<file path="config.mk">
export PLATFORM = asap7
export DESIGN_NAME = life_hud_renderer
export DESIGN_NICKNAME = d
export VERILOG_FILES = /design/src/rtl/life_hud_renderer.sv
export SDC_FILE = /design/constraint.sdc
export NUM_CORES = 1
export LEC_CHECK = 0
export CORE_MARGIN = 1.5
export CORE_UTILIZATION = 40
export CORNER = BC
export CTS_BUF_LIST = BUFx8_ASAP7_75t_R
export DETAILED_ROUTE_END_ITERATION = 12
export DONT_BUFFER_PORTS = 1
export PLACE_DENSITY_LB_ADDON = 0.12
export SETUP_SLACK_MARGIN = 15.0
export SYNTH_ARGS = -nofsm -noshare
export SYNTH_HDL_FRONTEND = slang
export SYNTH_SLANG_ARGS = --single-unit
</file>
<file path="constraint.sdc">
# times in ps, capacitances in fF
create_clock -name clk -period 220 [get_ports clk]
set_clock_uncertainty 10 [all_clocks]
set_input_delay 22 -clock clk [delete_from_list [all_inputs] [get_ports clk]]
set_output_delay 22 -clock clk [all_outputs]
set_load 2 [all_outputs]
</file>
<file path="src/rtl/life_hud_renderer.sv">
// HUD life counter: a row of heart icons overlaid on the VGA pixel stream, with
// a blinking flash on the slots that were just lost. Two-stage pixel pipeline.
module life_hud_renderer #(
    parameter int         MAX_LIVES     = 3,
    parameter int         X0            = 16,
    parameter int         Y0            = 8,
    parameter int         SPACING       = 2,
    parameter logic [7:0] FILL_COLOR    = 8'hE0,
    parameter logic [7:0] OUTLINE_COLOR = 8'hFF,
    parameter int         FLASH_FRAMES  = 60,
    parameter int         BLINK_FRAMES  = 8
) (
    input  logic       clk,
    input  logic       reset,
    input  logic       video_on,
    input  logic [9:0] x,
    input  logic [9:0] y,
    input  logic       frame_tick,
    input  logic [2:0] lives,
    output logic [7:0] rgb_out,
    output logic       hud_on,
    output logic       flash_active
);
    localparam int SPR_W = 14;
    localparam int SPR_H = 10;
    localparam int SW    = SPR_W + SPACING;
    localparam int FC_W  = (FLASH_FRAMES > 1) ? $clog2(FLASH_FRAMES) : 1;
    localparam int BC_W  = (BLINK_FRAMES > 1) ? $clog2(BLINK_FRAMES) : 1;

    localparam logic [0:0] ST_IDLE  = 1'b0;
    localparam logic [0:0] ST_FLASH = 1'b1;

    // Sprite ROM: {outline, interior} bits for one heart pixel.
    function automatic logic [1:0] sprite_px(input logic [3:0] r, input logic [3:0] c);
        logic [15:0] om;
        logic [15:0] im;
        om = 16'h0000;
        im = 16'h0000;
        case (r)
            4'd0: begin om = 16'h0618; im = 16'h0000; end
            4'd1: begin om = 16'h0924; im = 16'h0618; end
            4'd2: begin om = 16'h10C2; im = 16'h0F3C; end
            4'd3: begin om = 16'h1002; im = 16'h0FFC; end
            4'd4: begin om = 16'h1002; im = 16'h0FFC; end
            4'd5: begin om = 16'h0804; im = 16'h07F8; end
            4'd6: begin om = 16'h0408; im = 16'h03F0; end
            4'd7: begin om = 16'h0210; im = 16'h01E0; end
            4'd8: begin om = 16'h0120; im = 16'h00C0; end
            4'd9: begin om = 16'h00C0; im = 16'h0000; end
            default: begin om = 16'h0000; im = 16'h0000; end
        endcase
        return {om[c], im[c]};
    endfunction

    logic [10:0] x_ext;
    logic [10:0] y_ext;
    logic        row_hit;
    logic [3:0]  row_idx;
    logic [MAX_LIVES-1:0] slot_hit;
    logic [3:0]  slot_col [MAX_LIVES];

    assign x_ext   = {1'b0, x};
    assign y_ext   = {1'b0, y};
    assign row_hit = (y_ext >= 11'(Y0)) && (y_ext <= 11'(Y0 + SPR_H - 1));
    assign row_idx = 4'(y_ext - 11'(Y0));

    genvar gi;
    generate
        for (gi = 0; gi < MAX_LIVES; gi++) begin : g_slot
            localparam int LO = X0 + gi * SW;
            assign slot_hit[gi] = (x_ext >= 11'(LO)) && (x_ext <= 11'(LO + SPR_W - 1));
            assign slot_col[gi] = 4'(x_ext - 11'(LO));
        end
    endgenerate

    logic       any_hit;
    logic [2:0] sel_slot;
    logic [3:0] sel_col;

    always_comb begin
        any_hit  = 1'b0;
        sel_slot = 3'd0;
        sel_col  = 4'd0;
        for (int i = 0; i < MAX_LIVES; i++) begin
            if (slot_hit[i]) begin
                any_hit  = 1'b1;
                sel_slot = 3'(i);
                sel_col  = slot_col[i];
            end
        end
    end

    logic       vid_q;
    logic       in_slot_q;
    logic [2:0] slot_q;
    logic [3:0] row_q;
    logic [3:0] col_q;

    always_ff @(posedge clk) begin
        if (reset) begin
            vid_q     <= 1'b0;
            in_slot_q <= 1'b0;
            slot_q    <= 3'd0;
            row_q     <= 4'd0;
            col_q     <= 4'd0;
        end else begin
            vid_q     <= video_on;
            in_slot_q <= any_hit && row_hit;
            slot_q    <= sel_slot;
            row_q     <= row_idx;
            col_q     <= sel_col;
        end
    end

    logic [0:0]      state_q, state_d;
    logic [2:0]      lives_q, lives_d;
    logic [2:0]      flash_lo_q, flash_lo_d;
    logic [2:0]      flash_hi_q, flash_hi_d;
    logic [FC_W-1:0] frame_cnt_q, frame_cnt_d;
    logic [BC_W-1:0] blink_cnt_q, blink_cnt_d;
    logic            blink_phase_q, blink_phase_d;
    logic [2:0]      lives_new;

    assign lives_new = (lives > 3'(MAX_LIVES)) ? 3'(MAX_LIVES) : lives;

    always_comb begin
        state_d       = state_q;
        lives_d       = lives_q;
        flash_lo_d    = flash_lo_q;
        flash_hi_d    = flash_hi_q;
        frame_cnt_d   = frame_cnt_q;
        blink_cnt_d   = blink_cnt_q;
        blink_phase_d = blink_phase_q;
        if (frame_tick) begin
            lives_d = lives_new;
            if (lives_new < lives_q) begin
                // A loss (first or further) restarts the flash; the upper
                // bound is only set on entry so earlier lost slots keep blinking.
                if (state_q == ST_IDLE) begin
                    flash_hi_d = lives_q - 3'd1;
                end
                state_d       = ST_FLASH;
                flash_lo_d    = lives_new;
                frame_cnt_d   = '0;
                blink_cnt_d   = '0;
                blink_phase_d = 1'b0;
            end else if (state_q == ST_FLASH) begin
                if (lives_new > lives_q || frame_cnt_q == FC_W'(FLASH_FRAMES - 1)) begin
                    state_d       = ST_IDLE;
                    frame_cnt_d   = '0;
                    blink_cnt_d   = '0;
                    blink_phase_d = 1'b0;
                end else begin
                    frame_cnt_d = frame_cnt_q + FC_W'(1);
                    if (blink_cnt_q == BC_W'(BLINK_FRAMES - 1)) begin
                        blink_cnt_d   = '0;
                        blink_phase_d = ~blink_phase_q;
                    end else begin
                        blink_cnt_d = blink_cnt_q + BC_W'(1);
                    end
                end
            end
        end
    end

    always_ff @(posedge clk) begin
        if (reset) begin
            state_q       <= ST_IDLE;
            lives_q       <= 3'(MAX_LIVES);
            flash_lo_q    <= 3'd0;
            flash_hi_q    <= 3'd0;
            frame_cnt_q   <= '0;
            blink_cnt_q   <= '0;
            blink_phase_q <= 1'b0;
        end else begin
            state_q       <= state_d;
            lives_q       <= lives_d;
            flash_lo_q    <= flash_lo_d;
            flash_hi_q    <= flash_hi_d;
            frame_cnt_q   <= frame_cnt_d;
            blink_cnt_q   <= blink_cnt_d;
            blink_phase_q <= blink_phase_d;
        end
    end

    logic [1:0] px_class;
    logic       slot_full;
    logic       hud_on_d, hud_on_q;
    logic [7:0] rgb_d, rgb_q;

    assign px_class  = sprite_px(row_q, col_q);
    assign slot_full = (slot_q < lives_q) ||
                       (blink_phase_q && (slot_q >= flash_lo_q) && (slot_q <= flash_hi_q));

    always_comb begin
        hud_on_d = 1'b0;
        rgb_d    = 8'h00;
        if (vid_q && in_slot_q) begin
            if (px_class[1]) begin
                hud_on_d = 1'b1;
                rgb_d    = OUTLINE_COLOR;
            end else if (px_class[0] && slot_full) begin
                hud_on_d = 1'b1;
                rgb_d    = FILL_COLOR;
            end
        end
    end

    always_ff @(posedge clk) begin
        if (reset) begin
            hud_on_q <= 1'b0;
            rgb_q    <= 8'h00;
        end else begin
            hud_on_q <= hud_on_d;
            rgb_q    <= rgb_d;
        end
    end

    assign hud_on       = hud_on_q;
    assign rgb_out      = rgb_q;
    assign flash_active = (state_q == ST_FLASH);

endmodule

</file>
<file path="asap7_excerpts/config.mk">
# From asap7/config.mk (excerpt)
# A value set with ?= is a default, which the design's own settings replace.
export DONT_USE_CELLS          = *x1p*_ASAP7* *xp*_ASAP7*
export DONT_USE_CELLS          += SDF* ICG*
export IO_PLACER_H             ?= M4
export IO_PLACER_V             ?= M5
export PLACE_DENSITY ?= 0.60
export MIN_ROUTING_LAYER       ?= M2
export MIN_CLK_ROUTING_LAYER   ?= M4
export MAX_ROUTING_LAYER       ?= M7
</file>
<file path="asap7_excerpts/tech.lef">
# From asap7/lef/asap7_tech_1x_201209.lef (excerpt)
LAYER M1
  TYPE ROUTING ;
  DIRECTION VERTICAL ;
  PITCH 0.036 ;
  WIDTH 0.018 ;
END M1
LAYER M2
  TYPE ROUTING ;
  DIRECTION HORIZONTAL ;
  WIDTH 0.018 ;
  PITCH 0.045 0.036 ;
END M2
LAYER M3
  TYPE ROUTING ;
  DIRECTION VERTICAL ;
  PITCH 0.036 ;
  WIDTH 0.018 ;
END M3
LAYER M4
  TYPE ROUTING ;
  DIRECTION HORIZONTAL ;
  PITCH 0.048 ;
  WIDTH 0.024 ;
END M4
LAYER M5
  TYPE ROUTING ;
  DIRECTION VERTICAL ;
  PITCH 0.048 ;
  WIDTH 0.024 ;
END M5
LAYER M6
  TYPE ROUTING ;
  DIRECTION HORIZONTAL ;
  PITCH 0.064 ;
  WIDTH 0.032 ;
END M6
LAYER M7
  TYPE ROUTING ;
  DIRECTION VERTICAL ;
  PITCH 0.064 ;
  WIDTH 0.032 ;
  TYPE ROUTING ;
  DIRECTION VERTICAL ;
END M7
# From asap7/lef/asap7sc7p5t_28_R_1x_220121a.lef (excerpt)
SITE asap7sc7p5t
  CLASS CORE ;
  SIZE 0.054 BY 0.270 ;
END asap7sc7p5t
</file>
<file path="asap7_excerpts/setRC.tcl">
# From asap7/setRC.tcl (excerpt)
# kohm/um and fF/um, for estimates until the routed wires are extracted.
set_layer_rc -layer M2 -resistance 4.62311E-02 -capacitance 1.84542E-01
set_layer_rc -layer M3 -resistance 3.63251E-02 -capacitance 1.53955E-01
set_layer_rc -layer M4 -resistance 2.03083E-02 -capacitance 1.89434E-01
set_layer_rc -layer M5 -resistance 1.93005E-02 -capacitance 1.71593E-01
set_layer_rc -layer M6 -resistance 1.18619E-02 -capacitance 1.76146E-01
set_layer_rc -layer M7 -resistance 1.25311E-02 -capacitance 1.47030E-01
set_wire_rc -signal -resistance 3.23151E-02 -capacitance 1.73323E-01
set_wire_rc -clock -resistance 5.13971E-02 -capacitance 1.44549E-01
</file>
<file path="asap7_excerpts/cells.lib">
/* Parts of the Liberty data used for synthesis and timing (excerpt, values as in the source).
   Cells: for some kinds of gate, the type with the most instances after synthesis (run 1). It also
   covers part of the worst setup path after layout (run 1). Some of that path's arcs have their
   delay table, with only the index points near the path's slews and loads. Further tables are
   examples, with their first few index points only. All files have the units and conditions of the
   first. Other cells, attributes and tables are omitted. */
/* asap7/lib/NLDM/asap7sc7p5t_AO_RVT_FF_nldm_211120.lib.gz */
library (asap7sc7p5t_AO_RVT_FF_nldm_211120) {
  delay_model : table_lookup;
  capacitive_load_unit (1,ff);
  leakage_power_unit : "1pW";
  time_unit : "1ps";
  voltage_unit : "1V";
  nom_temperature : 0;
  nom_voltage : 0.77;
  operating_conditions (PVT_0P77V_0C) {
    process : 1;
    temperature : 0;
    voltage : 0.77;
  }
  cell (AO21x1_ASAP7_75t_R) {
    area : 0.08748;
    leakage_power () {
      value : 82.0151;
    }
    pin (Y) {
      direction : output;
      function : "(A1 * A2) + (B)";
    }
    pin (A1) {
      direction : input;
      capacitance : 0.620008;
    }
    pin (A2) {
      direction : input;
      capacitance : 0.634173;
    }
    pin (B) {
      direction : input;
      capacitance : 0.634463;
    }
  }
}
/* asap7/lib/NLDM/asap7sc7p5t_INVBUF_RVT_FF_nldm_220122.lib.gz */
library (asap7sc7p5t_INVBUF_RVT_FF_nldm_211120) {
  lu_table_template (delay_template_7x7_x1) {
    variable_1 : input_net_transition;
    variable_2 : total_output_net_capacitance;
  }
  cell (INVx1_ASAP7_75t_R) {
    area : 0.04374;
    leakage_power () {
      value : 32.6162;
    }
    pin (Y) {
      direction : output;
      function : "!A";
      timing () {
        related_pin : "A";
        timing_sense : negative_unate;
        timing_type : combinational;
        cell_fall (delay_template_7x7_x1) {
          index_1 ("20, 40");
          index_2 ("0.72, 1.44, 2.88");
          values ( \
            "7.4414, 10.1602, 14.3589", \
            "9.35102, 13.0167, 18.6943" \
          );
        }
      }
    }
    pin (A) {
      direction : input;
      capacitance : 0.683716;
    }
  }
}
/* asap7/lib/NLDM/asap7sc7p5t_OA_RVT_FF_nldm_211120.lib.gz */
library (asap7sc7p5t_OA_RVT_FF_nldm_211120) {
  lu_table_template (delay_template_7x7_x1) {
    variable_1 : input_net_transition;
    variable_2 : total_output_net_capacitance;
  }
  power_lut_template (power_template_7x7_x1) {
    variable_1 : input_transition_time;
    variable_2 : total_output_net_capacitance;
  }
  cell (OA211x2_ASAP7_75t_R) {
    area : 0.11664;
    leakage_power () {
      value : 109.87;
    }
    pin (Y) {
      direction : output;
      function : "(A1 * B * C) + (A2 * B * C)";
      internal_power () {
        related_pin : "C";
        when : "(!A1 * A2 * B)";
        rise_power (power_template_7x7_x1) {
          index_1 ("5, 10");
          index_2 ("1.44, 2.88, 5.76");
          values ( \
            "0.241871, 0.248194, 0.257926", \
            "0.239628, 0.245737, 0.255553" \
          );
        }
      }
    }
    pin (A1) {
      direction : input;
      capacitance : 0.541166;
    }
    pin (A2) {
      direction : input;
      capacitance : 0.570419;
    }
    pin (B) {
      direction : input;
      capacitance : 0.437017;
    }
    pin (C) {
      direction : input;
      capacitance : 0.447261;
    }
  }
  cell (OA21x2_ASAP7_75t_R) {
    area : 0.10206;
    pin (Y) {
      direction : output;
      function : "(A1 * B) + (A2 * B)";
      timing () {
        related_pin : "A2";
        timing_sense : positive_unate;
        timing_type : combinational;
        cell_fall (delay_template_7x7_x1) {
          index_1 ("5, 10, 20, 40, 80");
          index_2 ("1.44, 2.88");
          values ( \
            "16.8908, 19.3758", \
            "18.2879, 20.7219", \
            "21.2878, 23.7336", \
            "25.9783, 28.526", \
            "32.7493, 35.4234" \
          );
        }
      }
    }
    pin (A1) {
      direction : input;
      capacitance : 0.618357;
    }
    pin (A2) {
      direction : input;
      capacitance : 0.64849;
    }
    pin (B) {
      direction : input;
      capacitance : 0.636321;
    }
  }
}
/* asap7/lib/NLDM/asap7sc7p5t_SIMPLE_RVT_FF_nldm_211120.lib.gz */
library (asap7sc7p5t_SIMPLE_RVT_FF_nldm_250407) {
  lu_table_template (delay_template_7x7) {
    variable_1 : input_net_transition;
    variable_2 : total_output_net_capacitance;
  }
  cell (AND5x1_ASAP7_75t_R) {
    area : 0.11664;
    pin (Y) {
      direction : output;
      function : "(A * B * C * D * E)";
      timing () {
        related_pin : "D";
        timing_sense : positive_unate;
        timing_type : combinational;
        cell_fall (delay_template_7x7) {
          index_1 ("10, 20");
          index_2 ("5.76, 11.52");
          values ( \
            "29.9202, 43.3653", \
            "33.2821, 46.7168" \
          );
        }
      }
    }
    pin (A) {
      direction : input;
      capacitance : 0.565781;
    }
    pin (B) {
      direction : input;
      capacitance : 0.521039;
    }
    pin (C) {
      direction : input;
      capacitance : 0.519626;
    }
    pin (D) {
      direction : input;
      capacitance : 0.519304;
    }
    pin (E) {
      direction : input;
      capacitance : 0.560405;
    }
  }
  cell (NAND2x1_ASAP7_75t_R) {
    area : 0.08748;
    cell_leakage_power : 73.0228;
    leakage_power () {
      value : 73.0228;
    }
    pin (Y) {
      direction : output;
      function : "(!A) + (!B)";
    }
    pin (A) {
      direction : input;
      capacitance : 1.07898;
    }
    pin (B) {
      direction : input;
      capacitance : 1.08055;
    }
  }
  cell (NOR2x2_ASAP7_75t_R) {
    area : 0.1458;
    pin (Y) {
      direction : output;
      function : "(!A * !B)";
      timing () {
        related_pin : "B";
        timing_sense : negative_unate;
        timing_type : combinational;
        cell_rise (delay_template_7x7) {
          index_1 ("10, 20, 40");
          index_2 ("1.44, 2.88, 5.76");
          values ( \
            "7.48035, 9.57951, 13.4041", \
            "9.25752, 12.0381, 16.54", \
            "11.6423, 15.2468, 21.14" \
          );
        }
      }
    }
    pin (A) {
      direction : input;
      capacitance : 2.10831;
    }
    pin (B) {
      direction : input;
      capacitance : 2.22658;
    }
  }
  cell (OR4x1_ASAP7_75t_R) {
    area : 0.10206;
    pin (Y) {
      direction : output;
      function : "(A) + (B) + (C) + (D)";
      timing () {
        related_pin : "B";
        timing_sense : positive_unate;
        timing_type : combinational;
        cell_fall (delay_template_7x7) {
          index_1 ("5, 10, 20");
          index_2 ("5.76, 11.52");
          values ( \
            "39.2383, 53.3601", \
            "40.1823, 54.3012", \
            "42.3257, 56.4516" \
          );
        }
      }
    }
    pin (A) {
      direction : input;
      capacitance : 0.65693;
    }
    pin (B) {
      direction : input;
      capacitance : 0.613645;
    }
    pin (C) {
      direction : input;
      capacitance : 0.612334;
    }
    pin (D) {
      direction : input;
      capacitance : 0.630443;
    }
  }
}
/* asap7/lib/NLDM/asap7sc7p5t_SEQ_RVT_FF_nldm_220123.lib */
library (asap7sc7p5t_SEQ_RVT_FF_nldm_220123) {
  lu_table_template (delay_template_7x7) {
    variable_1 : input_net_transition;
    variable_2 : total_output_net_capacitance;
  }
  power_lut_template (passive_power_template_7x1) {
    variable_1 : input_transition_time;
  }
  cell (DFFHQNx1_ASAP7_75t_R) {
    area : 0.2916;
    leakage_power () {
      value : 150.698;
    }
    pin (QN) {
      direction : output;
      function : "IQN";
      timing () {
        related_pin : "CLK";
        timing_sense : non_unate;
        timing_type : rising_edge;
        cell_rise (delay_template_7x7) {
          index_1 ("5, 10, 20");
          index_2 ("1.44, 2.88, 5.76");
          values ( \
            "37.0862, 42.5329, 51.6495", \
            "38.6193, 44.0722, 53.2093", \
            "41.225, 46.6707, 55.7888" \
          );
        }
      }
    }
    pin (CLK) {
      direction : input;
      capacitance : 0.52201;
      internal_power () {
        when : "(!D * !QN)";
        fall_power (passive_power_template_7x1) {
          index_1 ("5, 10, 20");
          values ( \
            "0.729938, 0.724046, 0.718802" \
          );
        }
      }
    }
    pin (D) {
      direction : input;
      capacitance : 0.62135;
    }
    ff (IQN,IQNN) {
      clocked_on : "CLK";
      next_state : "!D";
    }
  }
}
</file>
; Use of the excerpt's cells after synthesis (run 1)
[synth_cells_by_type]
columns = cell_type, n, total_area_um2
row1 = DFFHQNx1, 38, 11.081
row2 = INVx1, 33, 1.443
row3 = NAND2x1, 22, 1.925
row4 = OA211x2, 17, 1.983
row5 = AO21x1, 17, 1.487
row6 = OA21x2, 14, 1.429
row7 = OR4x1, 6, 0.612
row8 = NOR2x2, 1, 0.146
row9 = AND5x1, 1, 0.117
row10 = types not in the excerpt (20), 93, 9.360
row11 = total, 242, 29.583

; Slew, load and delay along the final worst setup path (run 1)
; Loads are pin plus wire capacitance. Wire resistance can move a delay away from a plain table lookup.
[layout_launch]
path_type = reg2reg
launch_clock_arrival_ps = 36.0
[layout_arcs]
columns = cell_type, pins, edges, input_wire_delay_ps, input_transition_ps, output_load_fF, arc_delay_ps
row1 = DFFHQNx1, CLK->QN, rise->rise, 0.0, 11.7, 3.43, 46.1
row2 = INVx1, A->Y, rise->fall, 0.3, 29.6, 1.39, 11.3
row3 = AND5x1, D->Y, fall->fall, 0.1, 13.8, 2.27, 23.0
row4 = OR4x1, B->Y, fall->fall, 0.1, 14.6, 6.99, 43.9
row5 = OA21x2, A2->Y, fall->fall, 0.4, 42.1, 0.76, 25.1
row6 = OA21x2, A2->Y, fall->fall, 0.1, 7.5, 2.24, 18.9
row7 = NOR2x2, B->Y, fall->rise, 0.1, 10.7, 0.66, 6.4
[layout_path_end]
arrival_time_ps = 211.8
required_time_ps = 239.2
setup_slack_ps = 27.3

==> reports/summary.md, run 1 <==
• 12 ps — CTS clk-pin slew, worst paths
• 0.1222 sq um — syn avg cell area
• frame_cnt_q[4] — CP startpoint
• 12.9% — share of total power in combinational logic
• 0.5403 — GPL Wtd Cong
• OA21x2_ASAP7_75t_R — most frequent cell on the critical path
• 249 microns — WL M2
• 432.0 uW — internal power consumption
• 0 — final slew viol count
• 0 — total congestion overflow after global routing
• 269 — syn nets
• 37 — num ports
• register — Worst setup EP type
• 2005 — number of global-route vias before repair
• 133.3 uW — Net Sw Power
• 0 — count of max-cap constraint violations
• 0 — number of buffers inserted by port buffering
• 2074 — via count
• 2 — Detailed Routing Iterations Pass 1
• 6 — Worst path depth
• -0.4755 ps — Min Hold Slack
• 6 — length in cells of the worst reg-to-reg path
• finished, violations left — run status
• blink_cnt_q[1] — worst reg2reg path endpoint
• 46 ps — critical path's largest stage delay
• 37.86% — proportion of layout cells with a drive suffix above 1
• 2 — clock tree buffer depth
• 38 — register bit total from synthesis
• hold timing — failing checks
• 0 — count of unresolved DRC violations after routing
• BUFx2_ASAP7_75t_R — most common library cell in the layout ignoring fill and taps
• 78.25% — worst relative slew slack
• 16.56% — area added between synthesis and finish
• 244 microns — M3 layer wire length in the routed design
• 2 — depth of the CTS H-tree
• 9 — highest net fanout along the worst path
• 1 — Bufs and invs on worst path
• 916 microns — global-route wire length before repair
• 0% — Adder-Cell Fraction of Synth Area
• 0 — diode count
• 239 ps — Data required, critical path
• 6.064 — average vias per placed instance
• 0 ps — sum of negative setup slack
• 1.629 microns — routed wirelength normalized by instance count
• 14 — maximum number of pins on one net before global-route repair
• INVx1, AND5x1, OR4x1, OA21x2, OA21x2, NOR2x2 — ordered cell list for the critical path
• 26.27% — basic-gate share of the synthesized area counting and, or, nand and nor cells
• 0 — number of setup violations in the final report
• 39 — CTS Hold Buffers Added
• 37.46% — share of the yosys chip area belonging to registers
• 23.57% — Sw Ratio
• 242 — cell count after synthesis
• 31 — std cell rows
• blink_cnt_q[1] — Worst setup endpoint
• 43 — 1st-iter DRT viols
• frame_cnt_q[4] — start of the worst register-to-register path
• 565.3 uW — Final Total Pwr
• 38 — CTS sink cnt
• 39 x BUFx2_ASAP7_75t_R, 38 x DFFHQNx1_ASAP7_75t_R, 34 x INVx1_ASAP7_75t_R — most used cells in the layout excluding fill and tap cells
• done — CTS tree
• 36 ps — Clock Latency Late Sink
• 212 ps — arrival time reported for the critical path endpoint
• 29.58 sq um — Syn Std Cell Area
• 27 ps — minimum setup slack among reg-to-reg paths
• 24.49% — share of the synthesized area in compound gates (AO/OA/AOI/OAI)
• 5.214% — all-layer global routing usage
• 16390 nW/um^2 — pwr/cell area
• simple AND/OR/NAND/NOR gates — Largest delay share family, worst path
• 3.679 mV — worst IR drop on VDD
• 29 — number of distinct library cell variants in the gate-level netlist after synthesis
• 11.60 microns — Die Wd
• 40 microns — routed length on M4
• register — nature of the critical path startpoint
• 87.58% — final period utilization
• BUFx8_ASAP7_75t_R — CTS root buffer
• reg -> reg — type of the worst setup path
• 5 — total CTS buffers
• 0 — Post CTS Setup Buffer Count
• 11.60 microns — DIE HEIGHT
• 0 — number of gates resized after CTS
• 1.084% — fraction of synthesized cell area in xor and xnor cells
• 38.3% — fraction of power consumed by the clock network
• 48.8% — power share of the sequential group
• DFFHQNx1_ASAP7_75t_R — CP max-delay cell
• in -> reg — type of the tightest min-delay check
• no — RSZ-0062 raised after global routing
• 1 — final hold violations
• 396 — number of fill cells in the layout
• 407.8 microns — half-perimeter wire length of the detailed placement result
• 306 — net count reported at finish
• 192.7 ps — Final Critical Period
• simple AND/OR/NAND/NOR gates — main combinational cell family by area after synthesis
• 71.86 sq um — Core Footprint
• 134.5 sq um — die outline area
• 21.73 nW — Lkg Pwr
• 557 microns — aggregate routed wire length
• 1 — Yosys Warn Count
• 5190 MHz — maximum operating frequency
• 41.16% — initial core utilization
• 69.58 ps — Worst Tran Pin Value
• 0 — Antenna Nets Post-Route
synth_stat cells:
library cell | instances | area [sq um]
DFFHQNx1_ASAP7_75t_R | 38 | 11.08
INVx1_ASAP7_75t_R | 33 | 1.443
NAND2x1_ASAP7_75t_R | 22 | 1.925
AO21x1_ASAP7_75t_R | 17 | 1.487
OA211x2_ASAP7_75t_R | 17 | 1.983
OA21x2_ASAP7_75t_R | 14 | 1.429
AND3x1_ASAP7_75t_R | 13 | 1.137
AND2x2_ASAP7_75t_R | 11 | 0.9623
NOR2x1_ASAP7_75t_R | 11 | 0.9623
BUFx2_ASAP7_75t_R | 10 | 0.7290
OR3x1_ASAP7_75t_R | 8 | 0.6998
OAI21x1_ASAP7_75t_R | 7 | 0.8165
OR4x1_ASAP7_75t_R | 6 | 0.6124
AOI21x1_ASAP7_75t_R | 5 | 0.5832
BUFx6f_ASAP7_75t_R | 4 | 0.5832
OR2x2_ASAP7_75t_R | 4 | 0.3499
AOI211x1_ASAP7_75t_R | 3 | 0.5249
AND4x1_ASAP7_75t_R | 2 | 0.2041
AO221x1_ASAP7_75t_R | 2 | 0.2916
BUFx3_ASAP7_75t_R | 2 | 0.1750
INVx2_ASAP7_75t_R | 2 | 0.1166
NOR3x1_ASAP7_75t_R | 2 | 0.3208
OR5x1_ASAP7_75t_R | 2 | 0.2333
XOR2x2_ASAP7_75t_R | 2 | 0.3208
AND5x1_ASAP7_75t_R | 1 | 0.1166
AO22x1_ASAP7_75t_R | 1 | 0.1312
BUFx4f_ASAP7_75t_R | 1 | 0.1166
NOR2x2_ASAP7_75t_R | 1 | 0.1458
OR3x2_ASAP7_75t_R | 1 | 0.1021
area by class of cell:
type,count,area (sq um),share of cell area [%]
multi-input combinational,152,15.34,44.48
sequential,38,11.08,32.14
timing repair buffer,47,3.543,10.27
tap,62,1.808,5.243
inverter,35,1.560,4.524
clock buffer,6,1.050,3.044
clock inverter,2,0.1021,0.2960
stage by stage:
step	instances	worst slack, ps	utilization (%)	instance area [sq um]	hold slack [ps]
after floorplan	242	20.19	-	29.58	11.46
after global placement	295	23.89	42.42	30.49	8.544
after detailed placement	295	22.63	42.42	30.49	9.048
after CTS	342	27.11	47.98	34.48	0.1851
after global routing	342	21.39	47.98	34.48	0.07307
final	342	27.33	47.98	34.48	-0.4755
metal layers:
| metal | part of all wire, % | global-route usage, % | vias up |
|---|---|---|---|
| M7 | 0 | 0 | - |
| M6 | 0 | 0 | 0 |
| M5 | 3.8 | 1.728 | 0 |
| M4 | 7.2 | 2.351 | 19 |
| M3 | 44 | 9.821 | 78 |
| M2 | 45 | 11.62 | 1090 |
| M1 | - | - | 887 |
cells by family after synthesis:
group | after synthesis
and+or+nand+nor | 84
AOI/OAI and AO/OA | 66
buffers and inverters | 52
DFF | 38
xor gates and xnor gates | 2
worst min path at each step:
stage	depth (start not counted)	startpoint	to	slack, ps
after floorplan	1	x[5]	slot_q[0]	11
after global placement	1	reset	frame_cnt_q[1]	9
after detailed placement	1	reset	frame_cnt_q[1]	9
after CTS	3	y[1]	register	0.2
after global routing	3	x[3]	col_q[3]	0.07
final	2	reset	frame_cnt_q[5]	-0.5
power by group through the flow:
stage	Sequential [mW]	Clock, mW	Combinational, mW
floorplan	0.283	0	0.0560
global placement	0.283	0	0.0562
detailed placement	0.283	0	0.0560
CTS	0.276	0.219	0.0732
global route	0.276	0.227	0.0771
finish	0.276	0.217	0.0730
Note: power is estimated with default switching activity, not from simulation.
==> run 2, diff against run 1 <==
--- a/config.mk
+++ b/config.mk
@@ -5,6 +5,7 @@
 export SDC_FILE = /design/constraint.sdc
 export NUM_CORES = 1
 export LEC_CHECK = 0
+export CORE_ASPECT_RATIO = 0.9
 export CORE_MARGIN = 1.5
 export CORE_UTILIZATION = 40
 export CORNER = BC
@@ -13,6 +14,7 @@
 export DONT_BUFFER_PORTS = 1
 export PLACE_DENSITY_LB_ADDON = 0.12
 export SETUP_SLACK_MARGIN = 15.0
+export SKIP_LAST_GASP = 1
 export SYNTH_ARGS = -nofsm -noshare
 export SYNTH_HDL_FRONTEND = slang
 export SYNTH_SLANG_ARGS = --single-unit
==> constraint.sdc (replaced) <==
# times in ps, capacitances in fF
create_clock -name clk -period 175 [get_ports clk]
set_clock_uncertainty 10 [all_clocks]
set_input_delay 17.5 -clock clk [delete_from_list [all_inputs] [get_ports clk]]
set_output_delay 17.5 -clock clk [all_outputs]
set_load 2 [all_outputs]
==> run 2 against run 1 <==
Compared with the run above:
- the flow finishes with violations (hold timing, setup timing)
- sequential share of layout area fell by 4.5 points
- final area rose by 16%
- register-to-register slack got worse by 35 ps
- hold slack got worse by 34 ps
- non-clock buffer count rose by 54
- worst setup slack got worse by 35 ps
- sequential power rose by 25%
- wire length rose by 9.3%
- combinational power rose by 66%
- critical path type unchanged
- critical endpoint is now hud_on
==> reports/summary.md, run 2 (synthesis results as in run 1) <==
• finished, violations left — run status
• hold timing, setup timing — failing checks
• 60 — CTS Hold Buffers Added
• 0.5469 — GPL Wtd Cong
• -7.748 ps — final worst setup slack
• 1.004 mm — global-route wire length before repair
• 6 — length in cells of the worst reg-to-reg path
• 2160 — number of global-route vias before repair
• 609 microns — aggregate routed wire length
• 28.46 nW — Lkg Pwr
• 0 — diode count
• 68.29 ps — Worst Tran Pin Value
• 60 x BUFx2_ASAP7_75t_R, 37 x DFFHQNx1_ASAP7_75t_R, 34 x BUFx3_ASAP7_75t_R — most used cells in the layout excluding fill and tap cells
• 11.16 microns — DIE HEIGHT
• 0 — number of buffers inserted by port buffering
• 134.6 sq um — die outline area
• 206 ps — arrival time reported for the critical path endpoint
• 0 — count of unresolved DRC violations after routing
• 362 — net count reported at finish
• 35 — 1st-iter DRT viols
• 5 — total CTS buffers
• BUFx8_ASAP7_75t_R — CTS root buffer
• 5.635% — all-layer global routing usage
• 2 — depth of the CTS H-tree
• 104.4% — final period utilization
• reg -> reg — type of the worst setup path
• 418.1 microns — half-perimeter wire length of the detailed placement result
• 1.546 microns — routed wirelength normalized by instance count
• -34.84 ps — Min Hold Slack
• 0 — Antenna Nets Post-Route
• -8 ps — minimum setup slack among reg-to-reg paths
• 182.7 ps — Final Critical Period
• 7.489 mV — worst IR drop on VDD
• 12.07 microns — Die Wd
• 35.73% — area added between synthesis and finish
• reset — startpoint of the worst hold path
• in -> reg — type of the tightest min-delay check
• 70.61 sq um — Core Footprint
• 4 — highest net fanout along the worst path
• 41.90% — initial core utilization
• 2 — clock tree buffer depth
• 732.8 uW — Final Total Pwr
• 198 ps — Data required, critical path
• frame_cnt_q[3] — end point of the worst hold path
• 37 ps — Clock Latency Late Sink
• -15.57 ps — pre-CTS worst setup slack
• hud_on — worst reg2reg path endpoint
• 0 — total congestion overflow after global routing
• 18250 nW/um^2 — pwr/cell area
• 5.888 — average vias per placed instance
• 3 — Detailed Routing Iterations Pass 1
• register — Worst setup EP type
• 2320 — via count
• register — nature of the critical path startpoint
• 17 — maximum number of pins on one net before global-route repair
• BUFx2_ASAP7_75t_R — most common library cell in the layout ignoring fill and taps
• 37 — num ports
• 387 — number of fill cells in the layout
• 78.66% — worst relative slew slack
• 6 — final hold violations
• done — CTS tree
• 10 — number of setup violations in the final report
• 29 — std cell rows
• col_q[0] — start of the worst register-to-register path
• 1 — number of cells on the worst hold path
• 0 — final slew viol count
• yes — RSZ-0062 raised after global routing
• 5472 MHz — maximum operating frequency
• 13 ps — CTS clk-pin slew, worst paths
• 38 — CTS sink cnt
• 0 — count of max-cap constraint violations
• 51.19% — proportion of layout cells with a drive suffix above 1
==> run 2: cell types whose count changed in the layout (fill, tap and decap cells not counted), sizes merged <==
cell / previous run / this run
BUF: 53 / 106
INV: 37 / 38
NOR3: 2 / 3
OR4: 6 / 7
==> run 2: metal layers <==
layer  vias up  wire length [microns]  GRT usage [%]
M7           -                      0              0
M6           0                      0              0
M5           0                     15          1.330
M4          14                     51          2.481
M3          86                    273          10.44
M2        1218                    268          13.17
M1        1002                      -              -
==> run 2: critical path, stage by stage (launching register included) <==
cell	delay (ps)
DFFHQNx1_ASAP7_75t_R	47
BUFx3_ASAP7_75t_R	22
OA211x2_ASAP7_75t_R	22
OA21x2_ASAP7_75t_R	17
OR3x1_ASAP7_75t_R	19
OA211x2_ASAP7_75t_R	25
OA21x2_ASAP7_75t_R	17
==> run 2: worst max-delay path by stage <==
stage / startpoint / to
floorplan: lives_q[1] / blink_cnt_q[1]
global placement: frame_cnt_q[0] / blink_cnt_q[1]
detailed placement: lives_q[1] / frame_cnt_q[1]
CTS: col_q[0] / hud_on
global route: col_q[0] / hud_on
finish: col_q[0] / hud_on
==> run 2: power by group <==
part / internal [mW] / switching, mW
Combinational: 0.0680 / 0.0531
Sequential: 0.339 / 0.00667
Clock: 0.140 / 0.126
==> run 2: repair_timing <==
action | 4_1_cts | 5_1_grt
setup endpoints to repair | 18 | 19
endpoints found under the hold margin | 28 | 6
setup buffers | 8 | 6
resized for setup | 13 | 3
pin swaps | 21 | 14
gates cloned | 2 | 0
==> run 2: area by class of cell <==
class / count / area [sq um] / share of cell area (%)
multi-input combinational: 154 / 16.24 / 40.45
timing repair buffer: 101 / 8.369 / 20.84
sequential: 38 / 11.10 / 27.63
inverter: 35 / 1.633 / 4.067
tap: 58 / 1.691 / 4.212
clock buffer: 5 / 0.8748 / 2.179
clock inverter: 3 / 0.2479 / 0.6173
==> run 2: through the flow <==
stage,hold slack [ps],cells,setup TNS [ps],util (%),area [sq um]
floorplan,6.962,242,-123.7,-,29.89
global route,-34.93,394,-85.93,56.87,40.15
finish,-34.84,394,-47.68,56.87,40.15
global placement,4.075,310,-142.2,45.94,32.44
detailed placement,4.763,310,-175.8,45.94,32.44
CTS,-35.38,388,-43.79,55.94,39.50
